==> config.mk <==
export PLATFORM = asap7
export DESIGN_NAME = router_fifo_pkt
export DESIGN_NICKNAME = d
export VERILOG_FILES = /design/src/rtl/router_fifo_pkt.sv
export SDC_FILE = /design/constraint.sdc
export NUM_CORES = 1
export LEC_CHECK = 0
export BUFFER_PORTS_ARGS = -buffer_cell BUFx2_ASAP7_75t_R
export CORE_MARGIN = 1.5
export CORE_UTILIZATION = 40
export CORNER = TC
export DETAILED_ROUTE_END_ITERATION = 8
export PLACE_DENSITY = 0.7
export SYNTH_ARGS = -nofsm -noshare
export SYNTH_HDL_FRONTEND = slang
export SYNTH_SLANG_ARGS = --single-unit
==> constraint.sdc <==
# times in ps, capacitances in fF
create_clock -name clk -period 470 [get_ports clk]
set_input_delay 47 -clock clk [delete_from_list [all_inputs] [get_ports clk]]
set_output_delay 47 -clock clk [all_outputs]
set_load 2 [all_outputs]
==> src/rtl/router_fifo_pkt.sv <==
// Packet-aware router output FIFO: stores {header tag, byte} words, tracks packet
// boundaries on both sides and flags sop/eop, stored-packet count and sticky errors.
module router_fifo_pkt #(
    parameter int DATA_WIDTH = 8,
    parameter int DEPTH      = 16,
    parameter int AF_LEVEL   = 14,
    parameter int CNT_WIDTH  = 5
) (
    input  logic                  clk,
    input  logic                  reset,
    input  logic                  soft_reset,
    input  logic                  w_en,
    input  logic                  r_en,
    input  logic                  lfd_state,
    input  logic [DATA_WIDTH-1:0] d_in,
    output logic [DATA_WIDTH-1:0] d_out,
    output logic                  dout_valid,
    output logic                  sop,
    output logic                  eop,
    output logic                  empty,
    output logic                  full,
    output logic                  almost_full,
    output logic [CNT_WIDTH-1:0]  pkt_cnt,
    output logic                  overflow,
    output logic                  underflow
);

    localparam int AW = $clog2(DEPTH);
    localparam int RW = DATA_WIDTH - 1;
    localparam int EW = DATA_WIDTH + 1;
    localparam logic [RW-1:0]        REM_ONE = RW'(1);
    localparam logic [AW:0]          PTR_ONE = (AW + 1)'(1);
    localparam logic [CNT_WIDTH-1:0] CNT_ONE = CNT_WIDTH'(1);
    localparam logic [AW:0]          AF_THR  = (AW + 1)'(AF_LEVEL);

    // Remaining words after a header: payload length plus the parity byte.
    function automatic logic [RW-1:0] pkt_rem(input logic [DATA_WIDTH-1:0] hdr);
        return {1'b0, hdr[DATA_WIDTH-1:2]} + REM_ONE;
    endfunction

    logic [EW-1:0]          mem_r [DEPTH];
    logic [AW:0]            wr_ptr_r, rd_ptr_r, occ_r;
    logic [AW:0]            wr_ptr_nxt_s, rd_ptr_nxt_s, occ_nxt_s;
    logic [RW-1:0]          wr_rem_r, rd_rem_r, wr_rem_nxt_s, rd_rem_nxt_s;
    logic [CNT_WIDTH-1:0]   pkt_cnt_r, pkt_cnt_nxt_s;
    logic [DATA_WIDTH-1:0]  d_out_r;
    logic                   dout_valid_r, sop_r, eop_r, empty_r, full_r, af_r;
    logic                   overflow_r, underflow_r;
    logic                   wr_ok_s, rd_ok_s, clear_s;
    logic                   pkt_inc_s, pkt_dec_s, eop_nxt_s;
    logic                   full_nxt_s, empty_nxt_s;
    logic [EW-1:0]          pop_word_s;

    assign clear_s    = reset || soft_reset;
    assign rd_ok_s    = r_en && !empty_r;
    assign wr_ok_s    = w_en && (!full_r || rd_ok_s);
    assign pop_word_s = mem_r[rd_ptr_r[AW-1:0]];

    // Pointer, occupancy and full/empty next-state decode.
    always_comb begin
        wr_ptr_nxt_s = wr_ptr_r;
        rd_ptr_nxt_s = rd_ptr_r;
        occ_nxt_s    = occ_r;
        if (wr_ok_s) begin
            wr_ptr_nxt_s = wr_ptr_r + PTR_ONE;
        end else begin
            wr_ptr_nxt_s = wr_ptr_r;
        end
        if (rd_ok_s) begin
            rd_ptr_nxt_s = rd_ptr_r + PTR_ONE;
        end else begin
            rd_ptr_nxt_s = rd_ptr_r;
        end
        case ({wr_ok_s, rd_ok_s})
            2'b10:   occ_nxt_s = occ_r + PTR_ONE;
            2'b01:   occ_nxt_s = occ_r - PTR_ONE;
            default: occ_nxt_s = occ_r;
        endcase
        empty_nxt_s = (wr_ptr_nxt_s == rd_ptr_nxt_s);
        full_nxt_s  = (wr_ptr_nxt_s[AW] != rd_ptr_nxt_s[AW]) &&
                      (wr_ptr_nxt_s[AW-1:0] == rd_ptr_nxt_s[AW-1:0]);
    end

    // Write-side packet tracking: a header reload abandons any unfinished packet.
    always_comb begin
        wr_rem_nxt_s = wr_rem_r;
        pkt_inc_s    = 1'b0;
        if (wr_ok_s && lfd_state) begin
            wr_rem_nxt_s = pkt_rem(d_in);
        end else if (wr_ok_s && (wr_rem_r != '0)) begin
            wr_rem_nxt_s = wr_rem_r - REM_ONE;
            pkt_inc_s    = (wr_rem_r == REM_ONE);
        end else begin
            wr_rem_nxt_s = wr_rem_r;
        end
    end

    // Read-side packet tracking mirrors the write side on popped tags.
    always_comb begin
        rd_rem_nxt_s = rd_rem_r;
        pkt_dec_s    = 1'b0;
        eop_nxt_s    = 1'b0;
        if (rd_ok_s && pop_word_s[EW-1]) begin
            rd_rem_nxt_s = pkt_rem(pop_word_s[DATA_WIDTH-1:0]);
        end else if (rd_ok_s && (rd_rem_r != '0)) begin
            rd_rem_nxt_s = rd_rem_r - REM_ONE;
            pkt_dec_s    = (rd_rem_r == REM_ONE);
            eop_nxt_s    = (rd_rem_r == REM_ONE);
        end else begin
            rd_rem_nxt_s = rd_rem_r;
        end
        case ({pkt_inc_s, pkt_dec_s})
            2'b10:   pkt_cnt_nxt_s = pkt_cnt_r + CNT_ONE;
            2'b01:   pkt_cnt_nxt_s = pkt_cnt_r - CNT_ONE;
            default: pkt_cnt_nxt_s = pkt_cnt_r;
        endcase
    end

    // Storage array; stale contents are unreachable once the pointers clear.
    always_ff @(posedge clk) begin
        if (wr_ok_s && !clear_s) begin
            mem_r[wr_ptr_r[AW-1:0]] <= {lfd_state, d_in};
        end
    end

    // Control state and registered outputs.
    always_ff @(posedge clk) begin
        if (clear_s) begin
            wr_ptr_r     <= '0;
            rd_ptr_r     <= '0;
            occ_r        <= '0;
            wr_rem_r     <= '0;
            rd_rem_r     <= '0;
            pkt_cnt_r    <= '0;
            d_out_r      <= '0;
            dout_valid_r <= 1'b0;
            sop_r        <= 1'b0;
            eop_r        <= 1'b0;
            empty_r      <= 1'b1;
            full_r       <= 1'b0;
            af_r         <= 1'b0;
            overflow_r   <= 1'b0;
            underflow_r  <= 1'b0;
        end else begin
            wr_ptr_r     <= wr_ptr_nxt_s;
            rd_ptr_r     <= rd_ptr_nxt_s;
            occ_r        <= occ_nxt_s;
            wr_rem_r     <= wr_rem_nxt_s;
            rd_rem_r     <= rd_rem_nxt_s;
            pkt_cnt_r    <= pkt_cnt_nxt_s;
            dout_valid_r <= rd_ok_s;
            sop_r        <= rd_ok_s && pop_word_s[EW-1];
            eop_r        <= eop_nxt_s;
            empty_r      <= empty_nxt_s;
            full_r       <= full_nxt_s;
            af_r         <= (occ_nxt_s >= AF_THR);
            overflow_r   <= overflow_r || (w_en && full_r && !rd_ok_s);
            underflow_r  <= underflow_r || (r_en && empty_r);
            if (rd_ok_s) begin
                d_out_r <= pop_word_s[DATA_WIDTH-1:0];
            end else begin
                d_out_r <= d_out_r;
            end
        end
    end

    assign d_out       = d_out_r;
    assign dout_valid  = dout_valid_r;
    assign sop         = sop_r;
    assign eop         = eop_r;
    assign empty       = empty_r;
    assign full        = full_r;
    assign almost_full = af_r;
    assign pkt_cnt     = pkt_cnt_r;
    assign overflow    = overflow_r;
    assign underflow   = underflow_r;

endmodule

# == Word-level counts from Yosys, hierarchy flattened ==
# Memories as Yosys holds them, arrays and structs flattened. A register that Yosys moved wholly into a read port is not among the register bits.
# Index checks and enable logic that the tools add are counted.
# op_classes
addsub,10
order_cmp,1
eq_ne,9
muxes,15
n_reduce_logical,24
# op_table
operator,n
7-bit 2-to-1 mux,4
5-bit by 1-bit adder with 5-bit output (second input constant),4
5-bit one-hot mux with 2 select lines,2
6-bit by 1-bit adder with 7-bit output (second input constant),2
7-bit by 1-bit equality test with 1-bit output (second input constant),2
7-bit nonzero test,2
7-bit by 1-bit subtractor with 7-bit output (second input constant),2
1-bit logical AND,11
5-bit 2-to-1 mux,2
5-bit by 1-bit subtractor with 5-bit output (second input constant),2
1-bit 2-to-1 mux,6
2-bit nonzero test,3
5-bit equality test,1
5-bit by 4-bit >= comparator with 1-bit output (second input constant),1
2-bit by 1-bit equality test with 1-bit output (second input constant),2
2-bit equality test (second input constant),2
4-bit equality test,1
1-bit logical NOT,4
1-bit logical OR,4
4-bit 2-to-1 mux,1
1-bit inequality test,1
# word_totals
regBits,50
ram_bits,144
word_cells,75
n_memories,1
# memory_table
name,depth,width,rd,rd_ports_with_merged_regs,write_ports,line_no,source
mem_r,16,9,1,1,1,41,logic [EW-1:0] mem_r [DEPTH];

# == Longest topological paths before layout ==
# Gate-level depths: netlist of the first run.
# depth
depth_word,9
ltp_mapped,16

# == Worst setup path before layout of the first run ==
# No wires, ideal clock.
# synth_path
path_kind,register to register
startpoint,reg rd_ptr_r[0] (netlist name)
endpoint,"reg pkt_cnt_r[3], in the netlist pkt_cnt[3]"
setup_ps,5.1
arrival_ps,462.9
setup_slack_ps,2.0
stages_incl_launch_ff,17
n_path_buf,2
path_cell_list,DFFHQNx1 > BUFx6f > BUFx12f > AND2x2 > AO21x1 > AO22x1 > OR3x2 > AND3x2 > AND2x2 > FAx1 > INVx1 > FAx1 > OR2x2 > AO31x2 > OA31x2 > XNOR2x2 > AND2x4
# synth_lines
item,line_no,source
to (signal assigned),150,pkt_cnt_r <= pkt_cnt_nxt_s;
to (decl),45,"logic [CNT_WIDTH-1:0] pkt_cnt_r, pkt_cnt_nxt_s;"

==> impl_results.md, run 1 <==
- Setup tns final: 0 ps
- CP endpoint kind: flop
- GPL Wtd Cong: 0.5796
- ANT nets after route: 0
- Num rows: 68
- GR Util All Layers: 7.110%
- Worst-margin pin slew: 174.7 ps
- Post-Syn Area per Cell: 0.1271 sq um
- CTS Buf Count: 17
- Count leader, synth: DFFHQNx1
- Fill count: 1639
- Post-Route WL: 2.778 mm
- Worst Setup Start Kind: flop
- Worst-Skew Late Latency: 90 ps
- Number of diodes: 0
- Synth top area cells: DFFHQNx1 (40%), AO21x1 (11%), NOR2x1 (9.0%)
- Synth unique cells: 42
- Worst setup path class: reg -> reg
- Worst Skew: 7.656 ps
- Pins Over Slew Limit: 0
- GRT overflow: 0
- CTS root buffer: BUFx4
- Layout area overhead: 6.756%
- Largest net degree at the start of global routing: 54
- Register area: 56.60 sq um
- Initial DRC Count: 199
- Status: completed
- CTS tree: done
- VDD IR-drop max: 2.852 mV
- Critical Path AT: 548 ps
- Worst R2R Setup Slack: 5 ps
- Core area: 343.0 sq um
- Die H: 21.70 um
- Overall power: 1080 uW
- Upper clock frequency limit: 2149 MHz
- Period utilisation layout: 99.03%
- Hold violation count in the final report: 0
- NumNets Final: 1130
- Most frequent cells after synthesis: DFFHQNx1 (194), AO21x1 (179), NOR2x1 (144), NAND2x1 (94), INVx1 (88)
- Reg clk slew, reported paths: 21 ps
- Post-Layout Cell Count: 1260
- Crit path time final: 465.4 ps
- #FFs+latches synth: 194
- Top-area cell type share of the netlist area: 40.45%
- CTS Sinks: 194
- Vias/cell: 7.317
- Vias in the first global route: 8136
- Synth Cell Area: 139.8 sq um
- I/O pins: 35
- Starting Density: 40.76%
- Pwr Density: 7233 mW/mm^2
- Post-DP HPWL: 1.904 mm
- Final core occ: 43.52%
- Predominant post-synthesis flop cell: DFFHQNx1
- Share of layout cells above drive strength 1: 26.78%
- Hold Path Class: in -> reg
- LEAKAGE: 0.1464 uW
- First-pass GRT wire length: 4.352 mm
- Router iterations before antenna repair: 3
- CTS H-tree depth: 4
- Drt drc: 0
- Synth warnings: 1
- PortBufs: 34
- DP Cell Count: 1220
- Max-slew headroom: 45.39%
- Mean routed wirelength per cell: 2.205 um
- Syn_nets: 1118
- Total Die Area: 470.8 sq um
- Max Cap Viol: 0
- Sequential share of the synthesized area: 40.45%
- Die width: 21.70 um
- Cells after synthesis: 1100
- Yosys top cell by area: DFFHQNx1
- Vias: 9219
- Critical-path maximum fanout: 6
- FFs w/ async S/R, synth: 0%
- RSZ-0062 raised after global routing: true
- WP data required: 552 ps
- Setup violators final: 0
- Maximum clock insertion buffer count: 2
- Footprint of the multi-input gates: 72.17 sq um
-- cells in the final DEF, fill, tap and decap left out, types with 2 or more instances in the layout --
cell / Yosys / routed
OR3x1: 26 / 26
OR4x1: 7 / 7
AOI211x1: 3 / 3
AND3x1: 39 / 39
AND2x4: 3 / 4
BUFx6f: 8 / 2
AO33x2: 7 / 7
AND5x1: 3 / 3
OR2x2: 7 / 7
INVx6: 0 / 3
XNOR2x2: 17 / 17
BUFx24: 0 / 3
AO21x1: 179 / 179
OR3x2: 2 / 2
AND2x2: 65 / 64
INVx1: 88 / 88
AOI21x1: 11 / 11
BUFx10: 0 / 16
OA21x2: 23 / 23
OAI21x1: 5 / 5
BUFx3: 19 / 33
CKINVDCx5p33: 0 / 4
FAx1: 4 / 4
XOR2x2: 10 / 10
XNOR2x1: 3 / 3
AO22x1: 8 / 5
AND4x1: 9 / 9
OA211x2: 53 / 53
AO32x1: 6 / 6
NAND2x1: 94 / 94
NOR2x1: 144 / 144
INVx5: 0 / 2
AO22x2: 0 / 3
DFFHQNx1: 194 / 193
BUFx2: 47 / 37
-- area by class of cell --
cell class              instances  share of cell area, %
clock inverters                11                  1.377
well taps                     136                  2.657
flip-flops and latches        194                  37.91
clock buffers                  20                  3.135
inverters                      89                  2.637
multi-input cells             738                  48.34
repair buffers                 72                  3.936
-- stage by stage --
step	hold WS (ps)	area, sq um	worst slack, ps
global placement	53.16	141.6	10.08
CTS	0.3120	148.7	2.969
detailed placement	53.52	141.6	4.763
global route	0.4429	149.3	-5.306
floorplan	51.42	139.8	2.007
finish	2.865	149.3	4.570
-- timing repair --
action                                 CTS  global route
gates resized for setup                  0             9
setup endpoints to repair                1             1
endpoints found under the hold margin    4             0
hold buffers                             3             0
pin swaps                                0             5
setup buffers                            2             4
-- kinds of logic (layout without fill, tap and decap cells) --
group	after synthesis	count (layout)	share of synthesized area [%]
compound gates	300	300	21.65
flops	194	194	40.45
buf+inv	168	192	8.008
simple gates	403	403	25.71
xor+xnor	31	31	3.597
fa+ha+maj	4	4	0.5839
-- state kept, by name, summed over array words and instances (netlist names) --
name and cells:
wr_rem_r 7, full 1, pkt_cnt 5, sop 1, rd_rem_r 7, mem_r 144
almost_full 1, wr_ptr_r 5, occ_r 5, overflow 1, underflow 1, empty 1
d_out 8, rd_ptr_r 5, dout_valid 1, eop 1
-- worst paths after layout --
path / start / endpoint / depth (start not counted)
worst max-delay path: rd_ptr_r[0] / pkt_cnt[3] / 15
worst min-delay path: reset / wr_ptr_r[3] / 3
worst max register to register: rd_ptr_r[0] / pkt_cnt[3] / 15
worst min register to register: mem_r[9][5] / mem_r[9][5] / 1
-- routing by layer --
metal	vias to the layer above	wire length [um]	track usage, %
M1	3671	-	-
M2	5086	1198	17.41
M3	434	1324	14.09
M4	28	223	1.717
M5	0	32	1.251
M6	0	0	0
M7	-	0	0
-- critical path, cell delays in order, from the launching register on --
cell and delay (ps):
DFFHQNx3 75, BUFx6f 25, AND2x2 19, AO21x1 22, AO22x2 28, OR3x2 37, AND3x2 21, AND2x4 20
FAx1 26, INVx1 22, FAx1 31, OR2x2 29, AO31x2 22, OA31x2 28, XNOR2x2 35, AND2x4 18
-- power breakdown --
part | leakage (uW) | internal, uW | switching (uW)
clock | 0.00875 | 228 | 202
sequential | 0.0420 | 516 | 14.7
combinational | 0.0957 | 63.9 | 55.5
Power figures use the tool's default switching activity.
==> inputs of run 2 (changes only) <==
--- a/config.mk
+++ b/config.mk
@@ -9,6 +9,7 @@
 export CORE_MARGIN = 1.5
 export CORE_UTILIZATION = 40
 export CORNER = TC
+export CTS_BUF_LIST = BUFx2_ASAP7_75t_R
 export DETAILED_ROUTE_END_ITERATION = 8
 export PLACE_DENSITY = 0.7
 export SYNTH_ARGS = -nofsm -noshare
==> impl_results.md, run 2 (synthesis gave the netlist of run 1 again) <==
- Hold path depth: 3
- Max FFs per register: 144
- Share of layout cells above drive strength 1: 27.29%
- Area after DPL: 141.6 sq um
- Router iterations before antenna repair: 4
- Worst Setup Start Kind: flop
- CTS root buffer: BUFx2
- Vias in the first global route: 8208
- Upper clock frequency limit: 2117 MHz
- NumNets Final: 1142
- GPL Wtd Cong: 0.5796
- Post-Route WL: 2.767 mm
- Maximum clock insertion buffer count: 2
- Overall power: 894.4 uW
- Worst R2R Setup Slack: -2 ps
- RSZ-0062 raised after global routing: true
- Max Cap Viol: 0
- Post-Layout Cell Count: 1272
- VDD IR-drop max: 2.199 mV
- Number of diodes: 0
- Register area: 56.60 sq um
- Hold Path Class: in -> reg
- Post-DP HPWL: 1.904 mm
- CTS tree: done
- Worst r2r src: rd_ptr_r[0]
- Hold EP: mem_r[0][0]
- Worst Skew: 11.37 ps
- Worst-Skew Late Latency: 95 ps
- WP data required: 551 ps
- Worst setup path class: reg -> reg
- Mean routed wirelength per cell: 2.175 um
- GRT overflow: 0
- First-pass GRT wire length: 4.355 mm
- Vias: 9275
- LEAKAGE: 0.1405 uW
- Critical-path maximum fanout: 11
- GR Util All Layers: 7.104%
- Pwr Density: 6096 mW/mm^2
- Final core occ: 42.77%
- CTS H-tree depth: 4
- Worst-margin pin slew: 174.7 ps
- Pins Over Slew Limit: 0
- Die H: 21.70 um
- Setup ws final: -2.334 ps
- CP endpoint kind: flop
- Fill count: 1644
- R2R depth: 14
- Post-route cell area: 146.7 sq um
- Total Die Area: 470.8 sq um
- I/O pins: 35
- Worst R2R End: pkt_cnt[3]
- Hold Crit Start: d_in[0]
- Die width: 21.70 um
- ANT nets after route: 0
- Crit path time final: 472.3 ps
- Footprint of the multi-input gates: 72.07 sq um
- CTS Sinks: 194
- PortBufs: 34
- Period utilisation layout: 100.5%
- Max-slew headroom: 45.42%
- Num rows: 68
- Critical Path AT: 553 ps
- Hold violation count in the final report: 0
- DP Cell Count: 1220
- Initial DRC Count: 217
- Layout area overhead: 4.921%
- Drt drc: 0
- Vias/cell: 7.292
- Most common cell after layout, fill and taps aside: DFFHQNx1
- Hold WS: 7.670 ps
- CTS Buf Count: 17
- Violations in the final reports: negative setup slack
- Status: finished, violations left
- Largest net degree at the start of global routing: 54
- Most frequent cells in the layout: DFFHQNx1 (193), AO21x1 (179), NOR2x1 (144)
- Setup violators final: 1
- Reg clk slew, reported paths: 54 ps
- Core area: 343.0 sq um
- Starting Density: 40.76%
==> run 2: worst max-delay path by stage <==
stage / slack, ps / end / startpoint
5_1_grt: -12 / pkt_cnt[3] / rd_ptr_r[0]
3_5_place_dp: 5 / pkt_cnt[3] / rd_ptr_r[0]
2_1_floorplan: 2 / pkt_cnt[3] / rd_ptr_r[0]
4_1_cts: 1 / pkt_cnt[3] / rd_ptr_r[0]
3_3_place_gp: 10 / pkt_cnt[3] / rd_ptr_r[0]
6_report: -2 / pkt_cnt[3] / rd_ptr_r[0]
==> run 2: layout make-up <==
type	instances	area share, %
repair buffers	84	4.492
clock buffers	17	0.8447
inverters	89	2.683
flip-flops and latches	194	38.58
clock inverters	14	1.580
well taps	136	2.703
multi-input cells	738	49.12
==> run 2: worst max-delay path, cell delays in order, from the launching register on <==
cell      delay (ps)
DFFHQNx3          98
AND2x2            31
AO21x1            21
AO22x1            30
OR3x2             38
AND3x2            19
AND2x2            21
FAx1              28
INVx1             21
FAx1              28
OR2x2             29
AO31x2            22
OA31x2            28
XNOR2x2           23
AND2x4            18
==> run 2: routing by layer <==
layer	routed length [um]	global-route usage, %	vias to the layer above	share of wire, %
M2	1167	17.44	5087	42
M3	1324	14.09	464	48
M5	27	1.025	0	0.98
M7	0	0	-	0
M6	0	0	0	0
M4	248	1.879	29	9.0
M1	-	-	3695	-
==> run 2: what timing repair did <==
| action | 4_1_cts | 5_1_grt |
|---|---|---|
| endpoints found under the setup margin | 1 | 1 |
| setup buffers | 2 | 1 |
| endpoints found under the hold margin | 74 | 2 |
| gates resized for setup | 0 | 1 |
| hold buffers | 16 | 2 |
==> run 2: through the flow <==
step,setup slack (ps),setup TNS (ps)
CTS,1.292,0
global route,-12.12,-12.12
floorplan,2.007,0
finish,-2.334,-2.334
detailed placement,4.763,0
global placement,10.08,0
==> run 2: report_power, final <==
group          total, uW  switching, uW  internal [uW]  leakage [uW]
registers            527           14.8            512        0.0420
logic                121           55.7           65.0        0.0954
clock network        246            189           57.6       0.00303
==> inputs of run 3 (changes only) <==
--- a/config.mk
+++ b/config.mk
@@ -5,12 +5,15 @@
 export SDC_FILE = /design/constraint.sdc
 export NUM_CORES = 1
 export LEC_CHECK = 0
+export ABC_AREA = 1
 export BUFFER_PORTS_ARGS = -buffer_cell BUFx2_ASAP7_75t_R
 export CORE_MARGIN = 1.5
 export CORE_UTILIZATION = 40
 export CORNER = TC
 export CTS_BUF_LIST = BUFx2_ASAP7_75t_R
+export CTS_CLUSTER_DIAMETER = 40
 export DETAILED_ROUTE_END_ITERATION = 8
+export GPL_TIMING_DRIVEN = 0
 export PLACE_DENSITY = 0.7
 export SYNTH_ARGS = -nofsm -noshare
 export SYNTH_HDL_FRONTEND = slang
==> impl_results.md, run 3 <==
- Initial DRC Count: 114
- Num rows: 70
- Hold Path Class: in -> reg
- Setup violators final: 0
- CTS Buf Count: 17
- Simple-gate portion of the synthesized area: 24.18%
- Most common cell after layout, fill and taps aside: DFFHQNx1
- Worst-Skew Late Latency: 95 ps
- Die width: 22.14 um
- Most frequent cells after synthesis: DFFHQNx1 (194), NOR2x1 (170), AO21x1 (163), INVx1 (122), NAND2x1 (110)
- GR Util All Layers: 8.325%
- GRT overflow: 0
- Synth unique cells: 41
- Cells after synthesis: 1181
- CTS Sinks: 194
- Xor and xnor area share after synthesis: 2.199%
- Upper clock frequency limit: 2293 MHz
- CTS tree: done
- Maximum clock insertion buffer count: 2
- Router iterations before antenna repair: 4
- Largest family of logic cells by synthesized area: compound AO/OA/AOI/OAI gates
- Compound-Gate Fraction of Synth Area: 26.00%
- Period utilisation layout: 92.78%
- Number of diodes: 0
- Drt drc: 0
- Status: completed
- VDD IR-drop max: 2.177 mV
- Hold path depth: 4
- Fill count: 1770
- Largest net degree at the start of global routing: 19
- Post-Route WL: 3.364 mm
- Worst r2r src: rd_ptr_r[1]
- Wl on M2: 1.366 mm
- LEAKAGE: 0.1555 uW
- Most frequent cells in the layout: DFFHQNx1 (194), NOR2x1 (170), AO21x1 (163)
- Sequential share of the synthesized area: 38.60%
- Predominant post-synthesis flop cell: DFFHQNx1
- Yosys top cell by area: DFFHQNx1
- Mean routed wirelength per cell: 2.391 um
- CP endpoint kind: flop
- PostCTS Resize Cnt: 0
- Count leader, synth: DFFHQNx1
- Critical Path AT: 516 ps
- PortBufs: 34
- CTS H-tree depth: 4
- Synth Cell Area: 146.5 sq um
- Top-area cell type share of the netlist area: 38.60%
- Worst Setup SP: rd_ptr_r[1]
- Crit path time final: 436.1 ps
- Hold Crit Start: w_en
- Hold violation count in the final report: 0
- Max FFs per register: 144
- Reg clk slew, reported paths: 52 ps
- Final core occ: 43.68%
- Max-slew headroom: 59.19%
- Max stage delay cell, worst path: DFFHQNx1
- Worst-margin pin slew: 130.6 ps
- Critical-path maximum fanout: 8
- Layout area overhead: 7.680%
- Pins Over Slew Limit: 0
- Worst setup path class: reg -> reg
- Setup tns final: 0 ps
- Synth warnings: 1
- Share of layout cells above drive strength 1: 27.31%
- Critical path cell sequence: INVx2 -> AO21x1 -> AO21x1 -> AOI21x1 -> OAI21x1 -> NAND3x2 -> NOR2x1 -> FAx1 -> INVx1 -> FAx1 -> INVx1 -> AND3x1 -> OAI21x1 -> NAND2x1 -> NOR2x1
- Pwr Density: 5735 mW/mm^2
- First-pass GRT wire length: 5.026 mm
- Die H: 22.14 um
- Syn_nets: 1199
- R2R depth: 15
- M4 Wirelength: 288 um
- CTS root buffer: BUFx2
- Max Cap Viol: 0
- FFs w/ async S/R, synth: 0%
- Vias/cell: 7.249
- I/O pins: 35
- Setup bufs post-CTS: 0
- Worst R2R End: pkt_cnt[3]
- Starting Density: 40.56%
- CTS Hold Bufs: 18
- Vias: 10.20k
- WP data required: 550 ps
- Worst Skew: 11.48 ps
- Vias in the first global route: 9037
- Hold EP: overflow
- Synth top area cells: DFFHQNx1 (39%), NOR2x1 (10%), AO21x1 (9.7%)
- Core area: 361.3 sq um
- M3 Wirelength: 1.656 mm
- Worst R2R Setup Slack: 34 ps
- Total Die Area: 490.2 sq um
- Post-Syn Area per Cell: 0.1241 sq um
- Footprint of the multi-input gates: 77.57 sq um
- Post-DP HPWL: 2.392 mm
- ANT nets after route: 0
- RSZ-0062 raised after global routing: false
- Register area: 56.57 sq um
- Worst Setup Start Kind: flop
- Crit path largest cell delay: 80 ps
- #FFs+latches synth: 194
- GPL Wtd Cong: 0.5880
- NumNets Final: 1272
- Synthesized-area fraction occupied by adder cells: 0.5572%
run 3: cell count changes after synthesis, moves of 16 or more:
cell,delta
NOR2x1,+26
AO21x1,-16
OA21x2,+77
AOI21x1,+35
OAI21x1,+38
AND3x1,-22
INVx1,+34
NAND2x1,+16
AND2x2,-41
OA211x2,-45
run 3: power by group:
part           internal [uW]  switching, uW  total, uW
Clock                   58.4            193        251
Sequential               511           9.75        520
Combinational           58.3           75.4        134
Total                    627            278        905
run 3: cell families after synthesis:
| kind of cell | count (synthesis) |
|---|---|
| compound gates | 376 |
| xor+xnor | 20 |
| flops | 194 |
| fa+ha+maj | 4 |
| buf+inv | 204 |
| simple gates | 383 |
run 3: final cells by class:
type                            count  area share, %
Multi-Input combinational cell    783          49.15
Sequential cell                   194          35.85
Buffer                             72          4.075
Inverter                          132          3.788
Tap cell                          140          2.587
Timing Repair Buffer               54          2.495
Clock inverter                     15          1.266
Clock buffer                       17         0.7854
run 3: metrics by stage:
step | instance area (sq um) | setup slack [ps] | hold WS (ps) | power, uW | cells
6_report | 157.8 | 33.93 | 7.339 | 905.0 | 1407
3_5_place_dp | 153.1 | 39.46 | 64.54 | 672.7 | 1355
4_1_cts | 157.7 | 33.41 | 2.252 | 906.4 | 1405
2_1_floorplan | 146.5 | 67.05 | 55.20 | 653.2 | 1181
3_3_place_gp | 153.1 | 41.23 | 64.63 | 671.6 | 1355
5_1_grt | 157.8 | 11.01 | 0.5719 | 927.7 | 1407
run 3: worst max-delay path by stage:
stage / slack [ps] / end / depth (start not counted)
finish: 34 / pkt_cnt[3] / 15
global route: 11 / pkt_cnt[3] / 15
CTS: 33 / pkt_cnt[3] / 15
detailed placement: 39 / pkt_cnt[3] / 15
global placement: 41 / pkt_cnt[3] / 15
floorplan: 67 / pkt_cnt[3] / 19
run 3: per-layer routing:
metal / vias up / global-route usage [%] / part of all wire (%)
M6: 0 / 0 / 0
M1: 3965 / - / -
M3: 559 / 17.12 / 49
M2: 5633 / 20.25 / 41
M7: - / 0 / 0
M5: 0 / 1.369 / 1.5
M4: 42 / 1.529 / 8.6
run 3: worst max-delay path, delay by kind of cell (launching register included):
family,cells,cell delay (ps)
buf+inv,3,74
flops,1,80
simple gates,5,106
fa+ha+maj,2,54
compound gates,5,106
